<file path="src/rtl/mp_addsub_ctrl_pkg.sv">
// Shared definitions for the multi-precision add/subtract sequencer:
// default word width, default word count and the controller state encoding.
// REG_WIDTH may be overridden from the command line with `define REG_WIDTH.

`ifndef REG_WIDTH
`define REG_WIDTH 8
`endif

package mp_addsub_ctrl_pkg;

   // Width of one word and of the add/sub slice.
   localparam int DEFAULT_REG_WIDTH = `REG_WIDTH;

   // Words per operand.
   localparam int DEFAULT_NWORDS = 4;

   // Controller states. IDLE accepts a request, CALC walks the words LSW first,
   // DONE holds the result until the consumer takes it.
   typedef enum logic [1:0] {
      ST_IDLE = 2'd0,
      ST_CALC = 2'd1,
      ST_DONE = 2'd2
   } state_e;

   // Width of the word index counter. It never drops below one bit, so the
   // single-word configuration still has a legal counter.
   function automatic int idx_width(input int nwords);
      if (nwords > 1) begin
         return $clog2(nwords);
      end
      return 1;
   endfunction

endpackage

</file>
<file path="src/rtl/mp_addsub_ctrl_addsub_slice.sv">
// One REG_WIDTH-wide add/subtract slice with carry-in.
// For subtraction the B word is inverted here; the caller supplies carry-in = 1
// on the least significant word to complete the two's complement.
// Besides the sum and carry-out it reports the carry into the MSB, which the
// sequencer needs to compute signed overflow on the top word.

module mp_addsub_ctrl_addsub_slice #(
   parameter int W = 8
) (
   input  logic [W-1:0] a_i,
   input  logic [W-1:0] b_i,
   input  logic         sub_i,
   input  logic         cin_i,
   output logic [W-1:0] sum_o,
   output logic         cout_o,
   output logic         cmsb_o
);

   logic [W-1:0] b_w;
   logic [W:0]   full_sum;

   // Full-width sum of A, conditionally inverted B and the incoming carry.
   always_comb begin
      b_w      = b_i ^ {W{sub_i}};
      full_sum = {1'b0, a_i} + {1'b0, b_w} + {{W{1'b0}}, cin_i};
   end

   assign sum_o  = full_sum[W-1:0];
   assign cout_o = full_sum[W];

   generate
      if (W > 1) begin : g_wide
         logic [W-1:0] low_sum;

         // Sum of the bits below the MSB; its top bit is the carry into the MSB.
         always_comb begin
            low_sum = {1'b0, a_i[W-2:0]} + {1'b0, b_w[W-2:0]} + {{(W-1){1'b0}}, cin_i};
         end

         assign cmsb_o = low_sum[W-1];
      end else begin : g_single
         // With a one-bit slice the carry into the MSB is the carry-in itself.
         assign cmsb_o = cin_i;
      end
   endgenerate

endmodule

</file>
<file path="src/rtl/mp_addsub_ctrl.sv">
// Multi-precision add/subtract sequencer for the lab4 ALU.
// Accepts two NWORDS*REG_WIDTH operands in one transaction, walks them LSW
// first through a single REG_WIDTH slice (one word per clock, carry chained
// between words) and presents the full result with carry and overflow flags
// on a valid/ready handshake.
// Optional feature: define MP_ZERO_FLAG_EN to build the zero-flag accumulator;
// without it res_zf_o is tied to 0.

module mp_addsub_ctrl
   import mp_addsub_ctrl_pkg::*;
#(
   parameter int REG_WIDTH = DEFAULT_REG_WIDTH,
   parameter int NWORDS    = DEFAULT_NWORDS
) (
   input  logic                        clk_i,
   input  logic                        rst_i,
   input  logic                        req_valid_i,
   output logic                        req_ready_o,
   input  logic                        req_sub_i,
   input  logic [NWORDS*REG_WIDTH-1:0] req_a_i,
   input  logic [NWORDS*REG_WIDTH-1:0] req_b_i,
   output logic                        res_valid_o,
   input  logic                        res_ready_i,
   output logic [NWORDS*REG_WIDTH-1:0] res_data_o,
   output logic                        res_cf_o,
   output logic                        res_ovf_o,
   output logic                        res_zf_o
);

   localparam int TW   = NWORDS * REG_WIDTH;
   localparam int IDXW = idx_width(NWORDS);
   localparam logic [IDXW-1:0] LAST_IDX = IDXW'(NWORDS - 1);

   state_e          state_q;
   logic [IDXW-1:0] idx_q;
   logic [TW-1:0]   a_q;
   logic [TW-1:0]   b_q;
   logic            sub_q;
   logic            carry_q;
   logic [TW-1:0]   part_q;
   logic [TW-1:0]   part_d;
   logic            req_ready_q;
   logic            res_valid_q;
   logic [TW-1:0]   res_data_q;
   logic            res_cf_q;
   logic            res_ovf_q;

   logic [REG_WIDTH-1:0] a_word;
   logic [REG_WIDTH-1:0] b_word;
   logic [REG_WIDTH-1:0] sum_word;
   logic                 slice_cout;
   logic                 slice_cmsb;

   logic accept;

   assign accept = (state_q == ST_IDLE) && req_valid_i && req_ready_q;

   // Select the current operand words and merge the new sum into the partial result.
   always_comb begin
      a_word = a_q[idx_q*REG_WIDTH +: REG_WIDTH];
      b_word = b_q[idx_q*REG_WIDTH +: REG_WIDTH];
      part_d = part_q;
      part_d[idx_q*REG_WIDTH +: REG_WIDTH] = sum_word;
   end

   mp_addsub_ctrl_addsub_slice #(
      .W (REG_WIDTH)
   ) u_slice (
      .a_i    (a_word),
      .b_i    (b_word),
      .sub_i  (sub_q),
      .cin_i  (carry_q),
      .sum_o  (sum_word),
      .cout_o (slice_cout),
      .cmsb_o (slice_cmsb)
   );

   // Controller FSM: accepts a request, runs one word per CALC cycle and holds
   // the registered result in DONE until the consumer takes it. The carry out
   // of the top word only feeds the flags, never the next operation.
   always_ff @(posedge clk_i or posedge rst_i) begin
      if (rst_i) begin
         state_q     <= ST_IDLE;
         idx_q       <= '0;
         a_q         <= '0;
         b_q         <= '0;
         sub_q       <= 1'b0;
         carry_q     <= 1'b0;
         part_q      <= '0;
         req_ready_q <= 1'b1;
         res_valid_q <= 1'b0;
         res_data_q  <= '0;
         res_cf_q    <= 1'b0;
         res_ovf_q   <= 1'b0;
      end else begin
         case (state_q)
            ST_IDLE: begin
               if (accept) begin
                  a_q         <= req_a_i;
                  b_q         <= req_b_i;
                  sub_q       <= req_sub_i;
                  carry_q     <= req_sub_i;
                  idx_q       <= '0;
                  part_q      <= '0;
                  req_ready_q <= 1'b0;
                  state_q     <= ST_CALC;
               end
            end
            ST_CALC: begin
               part_q  <= part_d;
               carry_q <= slice_cout;
               if (idx_q == LAST_IDX) begin
                  res_data_q  <= part_d;
                  res_cf_q    <= slice_cout;
                  res_ovf_q   <= slice_cmsb ^ slice_cout;
                  res_valid_q <= 1'b1;
                  state_q     <= ST_DONE;
               end else begin
                  idx_q <= idx_q + 1'b1;
               end
            end
            ST_DONE: begin
               if (res_ready_i) begin
                  res_valid_q <= 1'b0;
                  req_ready_q <= 1'b1;
                  state_q     <= ST_IDLE;
               end
            end
            default: begin
               res_valid_q <= 1'b0;
               req_ready_q <= 1'b1;
               state_q     <= ST_IDLE;
            end
         endcase
      end
   end

   assign req_ready_o = req_ready_q;
   assign res_valid_o = res_valid_q;
   assign res_data_o  = res_data_q;
   assign res_cf_o    = res_cf_q;
   assign res_ovf_o   = res_ovf_q;

`ifdef MP_ZERO_FLAG_EN
   logic zacc_q;
   logic res_zf_q;

   // Sticky zero accumulator: starts set on accept, cleared by any non-zero
   // word, and copied into the flag when the top word completes.
   always_ff @(posedge clk_i or posedge rst_i) begin
      if (rst_i) begin
         zacc_q   <= 1'b0;
         res_zf_q <= 1'b0;
      end else if (accept) begin
         zacc_q <= 1'b1;
      end else if (state_q == ST_CALC) begin
         zacc_q <= zacc_q & (sum_word == '0);
         if (idx_q == LAST_IDX) begin
            res_zf_q <= zacc_q & (sum_word == '0);
         end
      end
   end

   assign res_zf_o = res_zf_q;
`else
   assign res_zf_o = 1'b0;
`endif

endmodule

</file>
<file path="config.mk">
export PLATFORM = asap7
export DESIGN_NAME = mp_addsub_ctrl
export DESIGN_NICKNAME = d
export VERILOG_FILES = /design/src/rtl/mp_addsub_ctrl_pkg.sv /design/src/rtl/mp_addsub_ctrl_addsub_slice.sv /design/src/rtl/mp_addsub_ctrl.sv
export SDC_FILE = /design/constraint.sdc
export NUM_CORES = 1
export LEC_CHECK = 0
export BUFFER_PORTS_ARGS = -buffer_cell BUFx2_ASAP7_75t_R
export CORE_MARGIN = 1
export CORE_UTILIZATION = 35
export CORNER = TC
export CTS_CLUSTER_SIZE = 14
export DETAILED_ROUTE_END_ITERATION = 12
export PLACE_DENSITY = 0.57
export SLEW_MARGIN = 0
export SYNTH_ARGS = -nofsm -noshare
export SYNTH_HDL_FRONTEND = slang
export SYNTH_SLANG_ARGS = --single-unit
</file>
<file path="constraint.sdc">
# times in ps, capacitances in fF
create_clock -name clk_i -period 470 [get_ports clk_i]
set_input_delay 23.5 -clock clk_i [delete_from_list [all_inputs] [get_ports clk_i]]
set_output_delay 23.5 -clock clk_i [all_outputs]
set_load 1 [all_outputs]
</file>
==> summary.md, run 1 <==
| Metric | Value |
|---|---|
| Slack of the worst reg-to-reg path | `just under 9 ps` |
| Core Footprint | `roughly 290 um2` |
| Internal portion of total power | `1.47 mW` |
| Net total in the final layout | `between 1000 and 1500` |
| Relative slew slack | `between 20% and 30%` |
| Async set or reset register ratio after synthesis | `100%` |
| Total Routed Length | `~2200 um` |
| Synthesis-to-layout area growth | `32.9%` |
| Sw Share | `39.9%` |
| Unique masters post-synth | `42` |
| Least setup slack across all paths after layout | `slightly below 9 ps` |
| TritonCTS clock tree | `done` |
| Final slew viol count | `0` |
| Top flip-flop cell by instance count after synthesis | `DFFASRHQNx1_ASAP7_75t_R` |
| Top routing layer in use | `M5` |
| IO Count | `approximately 110` |
| Power Dens Cells | `~17000 nW/um2` |
| Synthesized-area fraction occupied by xor and xnor cells | `under 10%` |
| Synthesized netlist cell count | `697` |
| End-of-flow core utilization | `47.7%` |
| Result of the run | `finished clean` |
| Critical Setup Path Class | `flip-flop to flip-flop` |
| M4 Routed Length | `161 um` |
| Nature of the critical path startpoint | `flip-flop` |
| Clk buf depth | `2` |
| First-pass GRT wire length | `between 3000 and 4000 um` |
| Required time reported for the critical path endpoint | `530 ps` |
| Most common cell after layout, fill and taps aside | `BUFx2_ASAP7_75t_R` |
| Placed Cells | `a little over 1000` |
| Clock slew at the register clock pins of the worst setup and hold paths | `between 15 and 20 ps` |
| Number of synthesized register bits | `between 100 and 150` |
| Leak pwr | `~100 nW` |
| DR vias | `slightly below 8000` |
| First DRT Iteration DRCs | `276` |
| Initial core utilization | `approximately 36%` |
| Start point of the critical path | `idx_q[0]` |
| Clock latency on the worst-skew pair | `between 80 and 90 ps` |
| Filler cell count | `between 1500 and 2000` |
| Count of cells along the worst register-to-register path | `13` |
| Final worst hold slack | `between 8 and 9 ps` |
| Detailed-routing iteration count for the pre-antenna-repair pass | `4` |
| Setup tns final | `0 ps` |
| Area of the mapped netlist | `approximately 110 um2` |
| Worst Path Buf+Inv | `2` |
| Compound-gate portion of the synthesized area | `between 20% and 30%` |
| Final hold vios | `0` |
| I/O Buffers | `104` |
| Routability cong. | `0.557` |
| Mean Syn Cell Area | `about 0.15 um2` |
| Master of the slowest instance on the critical path | `DFFASRHQNx1_ASAP7_75t_R` |
| Number of buffers created by CTS | `17` |
| Detail-routed net length per standard cell | `~1.8 um` |
| Dominant cell type by area after synthesis | `DFFASRHQNx1_ASAP7_75t_R` |
| Dominant combinational cell family by area after synthesis | `compound AO/OA/AOI/OAI gates` |
| CP Data Arrival Time | `roughly 520 ps` |
| Sequential-to-total area share from yosys stat | `46.7%` |
| Max VDD drop | `6.24 mV` |
| Share of total power in sequential cells | `25.6%` |
| Terminus of the critical flop-to-flop path | `part_q[10]` |
| M2 Routed Length | `approximately 940 um` |
| Post-route total power | `between 2 and 2.5 mW` |
| Area of the multi-input gates | `~50 um2` |
| Half-perimeter wire length after placement | `1580 um` |
| Number of rows created at floorplan | `63` |
| Cell with the most instances on the worst path | `XNOR2x2_ASAP7_75t_R` |
| Crit share post-route | `a little over nine tenths` |
| Sink count of the clock tree | `between 100 and 150` |
| Horizontal die dimension | `19.4 um` |
| Top delay family on crit path | `XOR/XNOR gates` |
| Area fraction of the dominant cell type after synthesis | `46.7%` |
| Logic depth of the worst setup path including buffers | `13` |
| Setup-violating endpoint count in the final report | `0` |
| Die area | `between 300 and 400 um2` |
| Number of antenna-violating nets in the routed design | `0` |
| List of cells traversed by the critical path | `BUFx6f, NAND2x1, OA211x2, AO21x1, XNOR2x2, FAx1, FAx1, BUFx3, XOR2x2, XNOR2x2, XNOR2x2, NAND2x1, OAI22x1` |
| Reported max-cap violation count | `0` |
| Cells taking the most area after synthesis | `DFFASRHQNx1_ASAP7_75t_R (47%), OA21x2_ASAP7_75t_R (8.9%), NAND2x1_ASAP7_75t_R (7.9%)` |
| Number of warnings printed during yosys synthesis | `1` |
| Final Cell Area | `around 140 um2` |
| Number of global-route vias before repair | `7194` |
| Commonest non-fill, non-tap cells in the layout | `BUFx2_ASAP7_75t_R (292), DFFASRHQNx1_ASAP7_75t_R (130), TIEHIx1_ASAP7_75t_R (130), NAND2x1_ASAP7_75t_R (94), OA21x2_ASAP7_75t_R (92)` |
| Fraction of the mapped netlist area in adder cells | `0.387%` |
| Transition at the pin with the smallest max-transition slack | `around 220 ps` |
| Worst r2r src | `idx_q[0]` |
| Final critical path time including I/O delays and setup | `approximately 460 ps` |
| Type of element capturing the critical path | `flip-flop` |
| DRC | `0` |
| Largest net degree at the start of global routing | `96` |
| CTS root buffer | `BUFx4_ASAP7_75t_R` |
| Clock network fraction of design power | `a little over an eighth` |
| Routed wire length on M3 | `1090 um` |
| Fraction of final layout cells with drive strength greater than 1 | `48.8%` |
| Simple logic cell fraction of the synthesized area | `16.2%` |
| GR Util All Layers | `between 7 and 8%` |
| Sw Pwr | `roughly 0.97 mW` |
| Overflow after GRT | `0` |
| Kind of path behind the tightest hold check | `input pin to async pin` |
| Number of diodes | `0` |
| Die Y-Extent | `a little under 20 um` |
| Vias per cell | `between 6 and 7` |
| Delay contributed by the slowest stage of the critical path | `65 ps` |
| Final clock skew | `~6.7 ps` |
| CTS HTree Levels | `4` |
| Share of power burned in combinational logic | `around 61%` |
| Crit-path max FO | `11` |
| Placed cell areas | `between 100 and 150 um2` |
| Pre-CTS worst setup slack | `5.17 ps` |
| Peak clock frequency supported by timing | `~2200 MHz` |
| Capturing element of the worst setup path | `part_q[10]` |
| Sequential cell area | `just under 50 um2` |
| Final std cells w/o fill | `roughly 1300` |
cell usage after synthesis (3+ instances only):
| master | number |
|---|---|
| AND2x2_ASAP7_75t_R | 29 |
| AND3x1_ASAP7_75t_R | 4 |
| AND4x1_ASAP7_75t_R | 3 |
| AO211x2_ASAP7_75t_R | 18 |
| AO21x1_ASAP7_75t_R | 38 |
| AO221x1_ASAP7_75t_R | 5 |
| AO32x1_ASAP7_75t_R | 11 |
| AOI211x1_ASAP7_75t_R | 12 |
| AOI21x1_ASAP7_75t_R | 9 |
| AOI22x1_ASAP7_75t_R | 4 |
| BUFx2_ASAP7_75t_R | 35 |
| BUFx3_ASAP7_75t_R | 6 |
| DFFASRHQNx1_ASAP7_75t_R | 130 |
| INVx1_ASAP7_75t_R | 71 |
| NAND2x1_ASAP7_75t_R | 95 |
| NOR2x1_ASAP7_75t_R | 11 |
| OA211x2_ASAP7_75t_R | 15 |
| OA21x2_ASAP7_75t_R | 92 |
| OAI21x1_ASAP7_75t_R | 10 |
| OAI22x1_ASAP7_75t_R | 16 |
| OR2x2_ASAP7_75t_R | 26 |
| OR3x1_ASAP7_75t_R | 19 |
| XNOR2x1_ASAP7_75t_R | 3 |
| XNOR2x2_ASAP7_75t_R | 11 |
kinds of logic (layout without fill, tap and decap cells):
family | after synthesis | after routing
AOI/OAI and AO/OA | 237 | 237
and+or+nand+nor | 193 | 193
DFF | 130 | 130
buffers and inverters | 117 | 419
xor gates and xnor gates | 16 | 16
adders and majority gates | 2 | 2
other | 2 | 131
final cells by class:
type / count / area share (%)
Sequential cell: 130 / 35.2
Multi-Input combinational cell: 448 / 35.2
Timing Repair Buffer: 315 / 17.1
Tie cell: 131 / 4.09
Clock buffer: 19 / 2.67
Tap cell: 126 / 2.62
Inverter: 72 / 2.31
Clock inverter: 13 / 0.895
state kept, by name, indices dropped and copies added, names as in the netlist:
name / flops
res_valid_o: 1
b_q: 32
res_ovf_o: 1
sub_q: 1
idx_q: 2
req_ready_o: 1
state_q: 2
res_cf_o: 1
a_q: 32
res_data_o: 32
carry_q: 1
part_q: 24
how the worst min path moves through the flow:
| stage | start | end | slack [ps] | cells past startpoint |
|---|---|---|---|---|
| floorplan | res_ready_i | state_q[1] | 33 | 2 |
| global route | req_a_i[21] | a_q[21] | 6 | 5 |
| finish | rst_i | a_q[7] | 8 | 4 |
| global placement | req_a_i[21] | a_q[21] | 51 | 2 |
| detailed placement | req_a_i[7] | a_q[7] | 51 | 2 |
| CTS | rst_i | a_q[7] | 0.07 | 3 |
timing repair:
| item | CTS | global route |
|---|---|---|
| cloned | 0 | 0 |
| setup buffers | 0 | 4 |
| setup endpoints to repair | 1 | 10 |
| hold buffers | 187 | 1 |
| endpoints found under the hold margin | 149 | 8 |
| gates resized for setup | 0 | 2 |
| pin swaps | 1 | 2 |
routing by layer:
| metal | vias up | global-route usage (%) |
|---|---|---|
| M4 | 53 | 2.05 |
| M1 | 3065 | - |
| M3 | 343 | 14.9 |
| M5 | 0 | 1.77 |
| M6 | 0 | 0 |
| M7 | - | 0 |
| M2 | 4397 | 18.1 |
worst reg2reg max path: stages (launching register included):
cell                     delay (ps)
DFFASRHQNx1_ASAP7_75t_R          65
BUFx6f_ASAP7_75t_R               30
NAND2x1_ASAP7_75t_R              16
OA211x2_ASAP7_75t_R              28
AO21x1_ASAP7_75t_R               17
XNOR2x2_ASAP7_75t_R              37
FAx1_ASAP7_75t_R                 36
FAx1_ASAP7_75t_R                 42
BUFx3_ASAP7_75t_R                33
XOR2x2_ASAP7_75t_R               33
XNOR2x2_ASAP7_75t_R              34
XNOR2x2_ASAP7_75t_R              34
NAND2x1_ASAP7_75t_R              17
OAI22x1_ASAP7_75t_R              16
power groups by stage:
stage / registers [mW] / clock network, mW / logic, mW
4_1_cts: 0.627 / 0.334 / 1.47
6_report: 0.626 / 0.331 / 1.48
5_1_grt: 0.634 / 0.346 / 1.56
2_1_floorplan: 0.614 / 0 / 1.21
3_5_place_dp: 0.633 / 0 / 1.38
3_3_place_gp: 0.634 / 0 / 1.38
Note: power is estimated with default switching activity, not from simulation.
==> run 2: changes to the inputs <==
--- a/config.mk
+++ b/config.mk
@@ -7,11 +7,11 @@
 export LEC_CHECK = 0
 export BUFFER_PORTS_ARGS = -buffer_cell BUFx2_ASAP7_75t_R
 export CORE_MARGIN = 1
-export CORE_UTILIZATION = 35
+export CORE_UTILIZATION = 53
 export CORNER = TC
 export CTS_CLUSTER_SIZE = 14
 export DETAILED_ROUTE_END_ITERATION = 12
-export PLACE_DENSITY = 0.57
+export PLACE_DENSITY = 0.78
 export SLEW_MARGIN = 0
 export SYNTH_ARGS = -nofsm -noshare
 export SYNTH_HDL_FRONTEND = slang
==> summary.md, run 2 (synthesized netlist as in run 1, its figures left out) <==
| Metric | Value |
|---|---|
| Number of buffers created by CTS | `17 (unchanged)` |
| Detailed-routing iteration count for the pre-antenna-repair pass | `4 (unchanged)` |
| Overflow after GRT | `0 (unchanged)` |
| Post-cts sizing count | `0 (unchanged)` |
| Setup tns final | `0 ps (unchanged)` |
| Worst r2r src | `idx_q[0]` |
| Transition at the pin with the smallest max-transition slack | `284 ps (+59.5 ps)` |
| Share of power burned in combinational logic | `59.7% (-1.1 points)` |
| Violated checks | `negative hold slack` |
| CTS HTree Levels | `4 (unchanged)` |
| Critical Setup Path Class | `flip-flop to flip-flop` |
| Number of antenna-violating nets in the routed design | `0 (unchanged)` |
| First DRT Iteration DRCs | `283 (+2.5%)` |
| Commonest non-fill, non-tap cells in the layout | `BUFx2_ASAP7_75t_R (292), DFFASRHQNx1_ASAP7_75t_R (130), TIEHIx1_ASAP7_75t_R (130), NAND2x1_ASAP7_75t_R (94), OA21x2_ASAP7_75t_R (92)` |
| Start point of the critical path | `idx_q[0]` |
| Post-route total power | `2.45 mW (+0.24%)` |
| Final critical path time including I/O delays and setup | `455 ps (-6.65 ps)` |
| Sequential cell area | `49.3 um2 (unchanged)` |
| Number of global-route vias before repair | `7455 (+3.6%)` |
| Share of total power in sequential cells | `25.7% (about the same)` |
| Clock latency on the worst-skew pair | `84 ps (about the same)` |
| Area of the multi-input gates | `49.2 um2 (-0.12%)` |
| Nature of the critical path startpoint | `flip-flop` |
| DRC | `0 (unchanged)` |
| Final hold vios | `3 (+3)` |
| Clk buf depth | `2 (unchanged)` |
| Internal portion of total power | `1.48 mW (+1.2%)` |
| First-pass GRT wire length | `3670 um (+2.9%)` |
| Clock slew at the register clock pins of the worst setup and hold paths | `16 ps (about the same)` |
| Die Y-Extent | `16.1 um (-17%)` |
| Type of element capturing the critical path | `flip-flop` |
| Clock network fraction of design power | `14.6% (+1.0 points)` |
| Sw Pwr | `0.963 mW (-1.2%)` |
| Master of the slowest instance on the critical path | `DFFASRHQNx1_ASAP7_75t_R` |
| Leak pwr | `97.6 nW (-0.33%)` |
| GR Util All Layers | `10.9% (+3.4 points)` |
| Routability cong. | `0.572 (+2.7%)` |
| Max VDD drop | `5.90 mV (-5.6%)` |
| Synthesis-to-layout area growth | `31.9%` |
| Die area | `259 um2 (-31%)` |
| Filler cell count | `857 (-45%)` |
| Detail-routed net length per standard cell | `1.86 um (+4.6%)` |
| Required time reported for the critical path endpoint | `530 ps (about the same)` |
| Final clock skew | `5.51 ps (-1.16 ps)` |
| Top delay family on crit path | `simple AND/OR/NAND/NOR gates` |
| Largest net degree at the start of global routing | `93 (-3.1%)` |
| End-of-flow core utilization | `72.0% (+24 points)` |
| List of cells traversed by the critical path | `BUFx6f, BUFx3, NAND2x1, OA211x2, NOR2x1, XNOR2x2, FAx1, NOR2x1, AO33x2, OR2x2, XNOR2x2, OR2x2, OAI22x1` |
| Peak clock frequency supported by timing | `2200 MHz (+1.5%)` |
| Most common cell after layout, fill and taps aside | `BUFx2_ASAP7_75t_R` |
| Crit-path max FO | `9 (-2)` |
| Result of the run | `finished, violations left` |
| CP Data Arrival Time | `514 ps (-7 ps)` |
| Crit share post-route | `96.7% (-1.4 points)` |
| Half-perimeter wire length after placement | `1490 um (-5.8%)` |
| Sw Share | `39.3% (-0.58 points)` |
| Vias per cell | `6.67 (+6.5%)` |
| Pre-CTS worst setup slack | `-0.971 ps (-6.14 ps)` |
| Number of rows created at floorplan | `51 (-19%)` |
| Sink count of the clock tree | `130 (unchanged)` |
| Delay contributed by the slowest stage of the critical path | `63 ps (-2 ps)` |
| Power Dens Cells | `17600 nW/um2 (+0.98%)` |
| Number of diodes | `0 (unchanged)` |
| I/O Buffers | `104 (unchanged)` |
| Horizontal die dimension | `16.1 um (-17%)` |
| Relative slew slack | `11.4% (-19 points)` |
| Least setup slack across all paths after layout | `15.4 ps (+6.65 ps)` |
| Fraction of final layout cells with drive strength greater than 1 | `48.5% (-0.27 points)` |
| Unrepaired setup endpoints after global routing | `no` |
| Total Routed Length | `2280 um (+2.3%)` |
| Final worst hold slack | `-3.00 ps (-11.2 ps)` |
| IO Count | `106 (unchanged)` |
| Setup-violating endpoint count in the final report | `0 (unchanged)` |
| Core Footprint | `193 um2 (-34%)` |
| Net total in the final layout | `1182 (-0.34%)` |
| Worst Path Buf+Inv | `2 (unchanged)` |
| Initial core utilization | `54.6% (+19 points)` |
| DR vias | `8181 (+4.1%)` |
| TritonCTS clock tree | `done` |
| Kind of path behind the tightest hold check | `input pin to async pin` |
| CTS root buffer | `BUFx4_ASAP7_75t_R` |
| Final slew viol count | `0 (unchanged)` |
| Reported max-cap violation count | `0 (unchanged)` |
## run 2: cell count changes in the layout (fill, tap and decap cells not counted), moves of 2 or more
cell                previous run  this run
INVx6_ASAP7_75t_R              4         1
BUFx6f_ASAP7_75t_R             6         4
INVx4_ASAP7_75t_R              3         5
INVx3_ASAP7_75t_R              4         2
BUFx10_ASAP7_75t_R            18        22
INVx5_ASAP7_75t_R              4         2
## run 2: through the flow
stage,area (um2),instances,hold slack (ps)
finish,139,1226,-3.00
global route,139,1226,7.33
CTS,139,1226,7.31
detailed placement,120,1004,50.8
global placement,120,1004,50.6
floorplan,112,826,32.7
## run 2: final timing paths
kind                             endpoint  cells after the start  slack [ps]
max                             part_q[4]                     13          15
min                                a_q[4]                      4          -3
max reg2reg                     part_q[4]                     13          15
min reg2reg                res_data_o[25]                      1          58
max in group asynchronous         b_q[22]                      5         343
min in group clk_i             state_q[1]                      6          11
## run 2: layer usage
| metal | share of wire (%) | vias to the layer above | global-route usage (%) | routed length [um] |
|---|---|---|---|---|
| M1 | - | 3058 | - | - |
| M2 | 35 | 4527 | 24.6 | 795 |
| M3 | 52 | 528 | 22.7 | 1190 |
| M4 | 10 | 68 | 2.82 | 228 |
| M5 | 3.1 | 0 | 3.25 | 70 |
| M6 | 0 | 0 | 0 | 0 |
| M7 | 0 | - | 0 | 0 |
## run 2: worst min-delay path, delay by kind of cell
family	cells	cell delay (ps)
buffers and inverters	4	100
## run 2: final cells by class
class / instances / area share [%]
repair buffers: 311 / 16.7
clock inverters: 8 / 0.524
flip-flops and latches: 130 / 35.4
clock buffers: 24 / 3.43
inverters: 72 / 2.33
well taps: 102 / 2.14
multi-input cells: 448 / 35.4
tie cells: 131 / 4.12
## run 2: power by group through the flow
stage | logic (mW) | registers [mW] | clock network, mW
5_1_grt | 1.52 | 0.636 | 0.368
4_1_cts | 1.45 | 0.628 | 0.358
6_report | 1.46 | 0.629 | 0.358
3_5_place_dp | 1.35 | 0.637 | 0
2_1_floorplan | 1.21 | 0.614 | 0
3_3_place_gp | 1.34 | 0.636 | 0
## run 2: repair_timing
action | CTS | global route
setup buffers | 2 | 0
hold buffers | 188 | 0
endpoints found under the hold margin | 146 | 0
endpoints found under the setup margin | 8 | 0
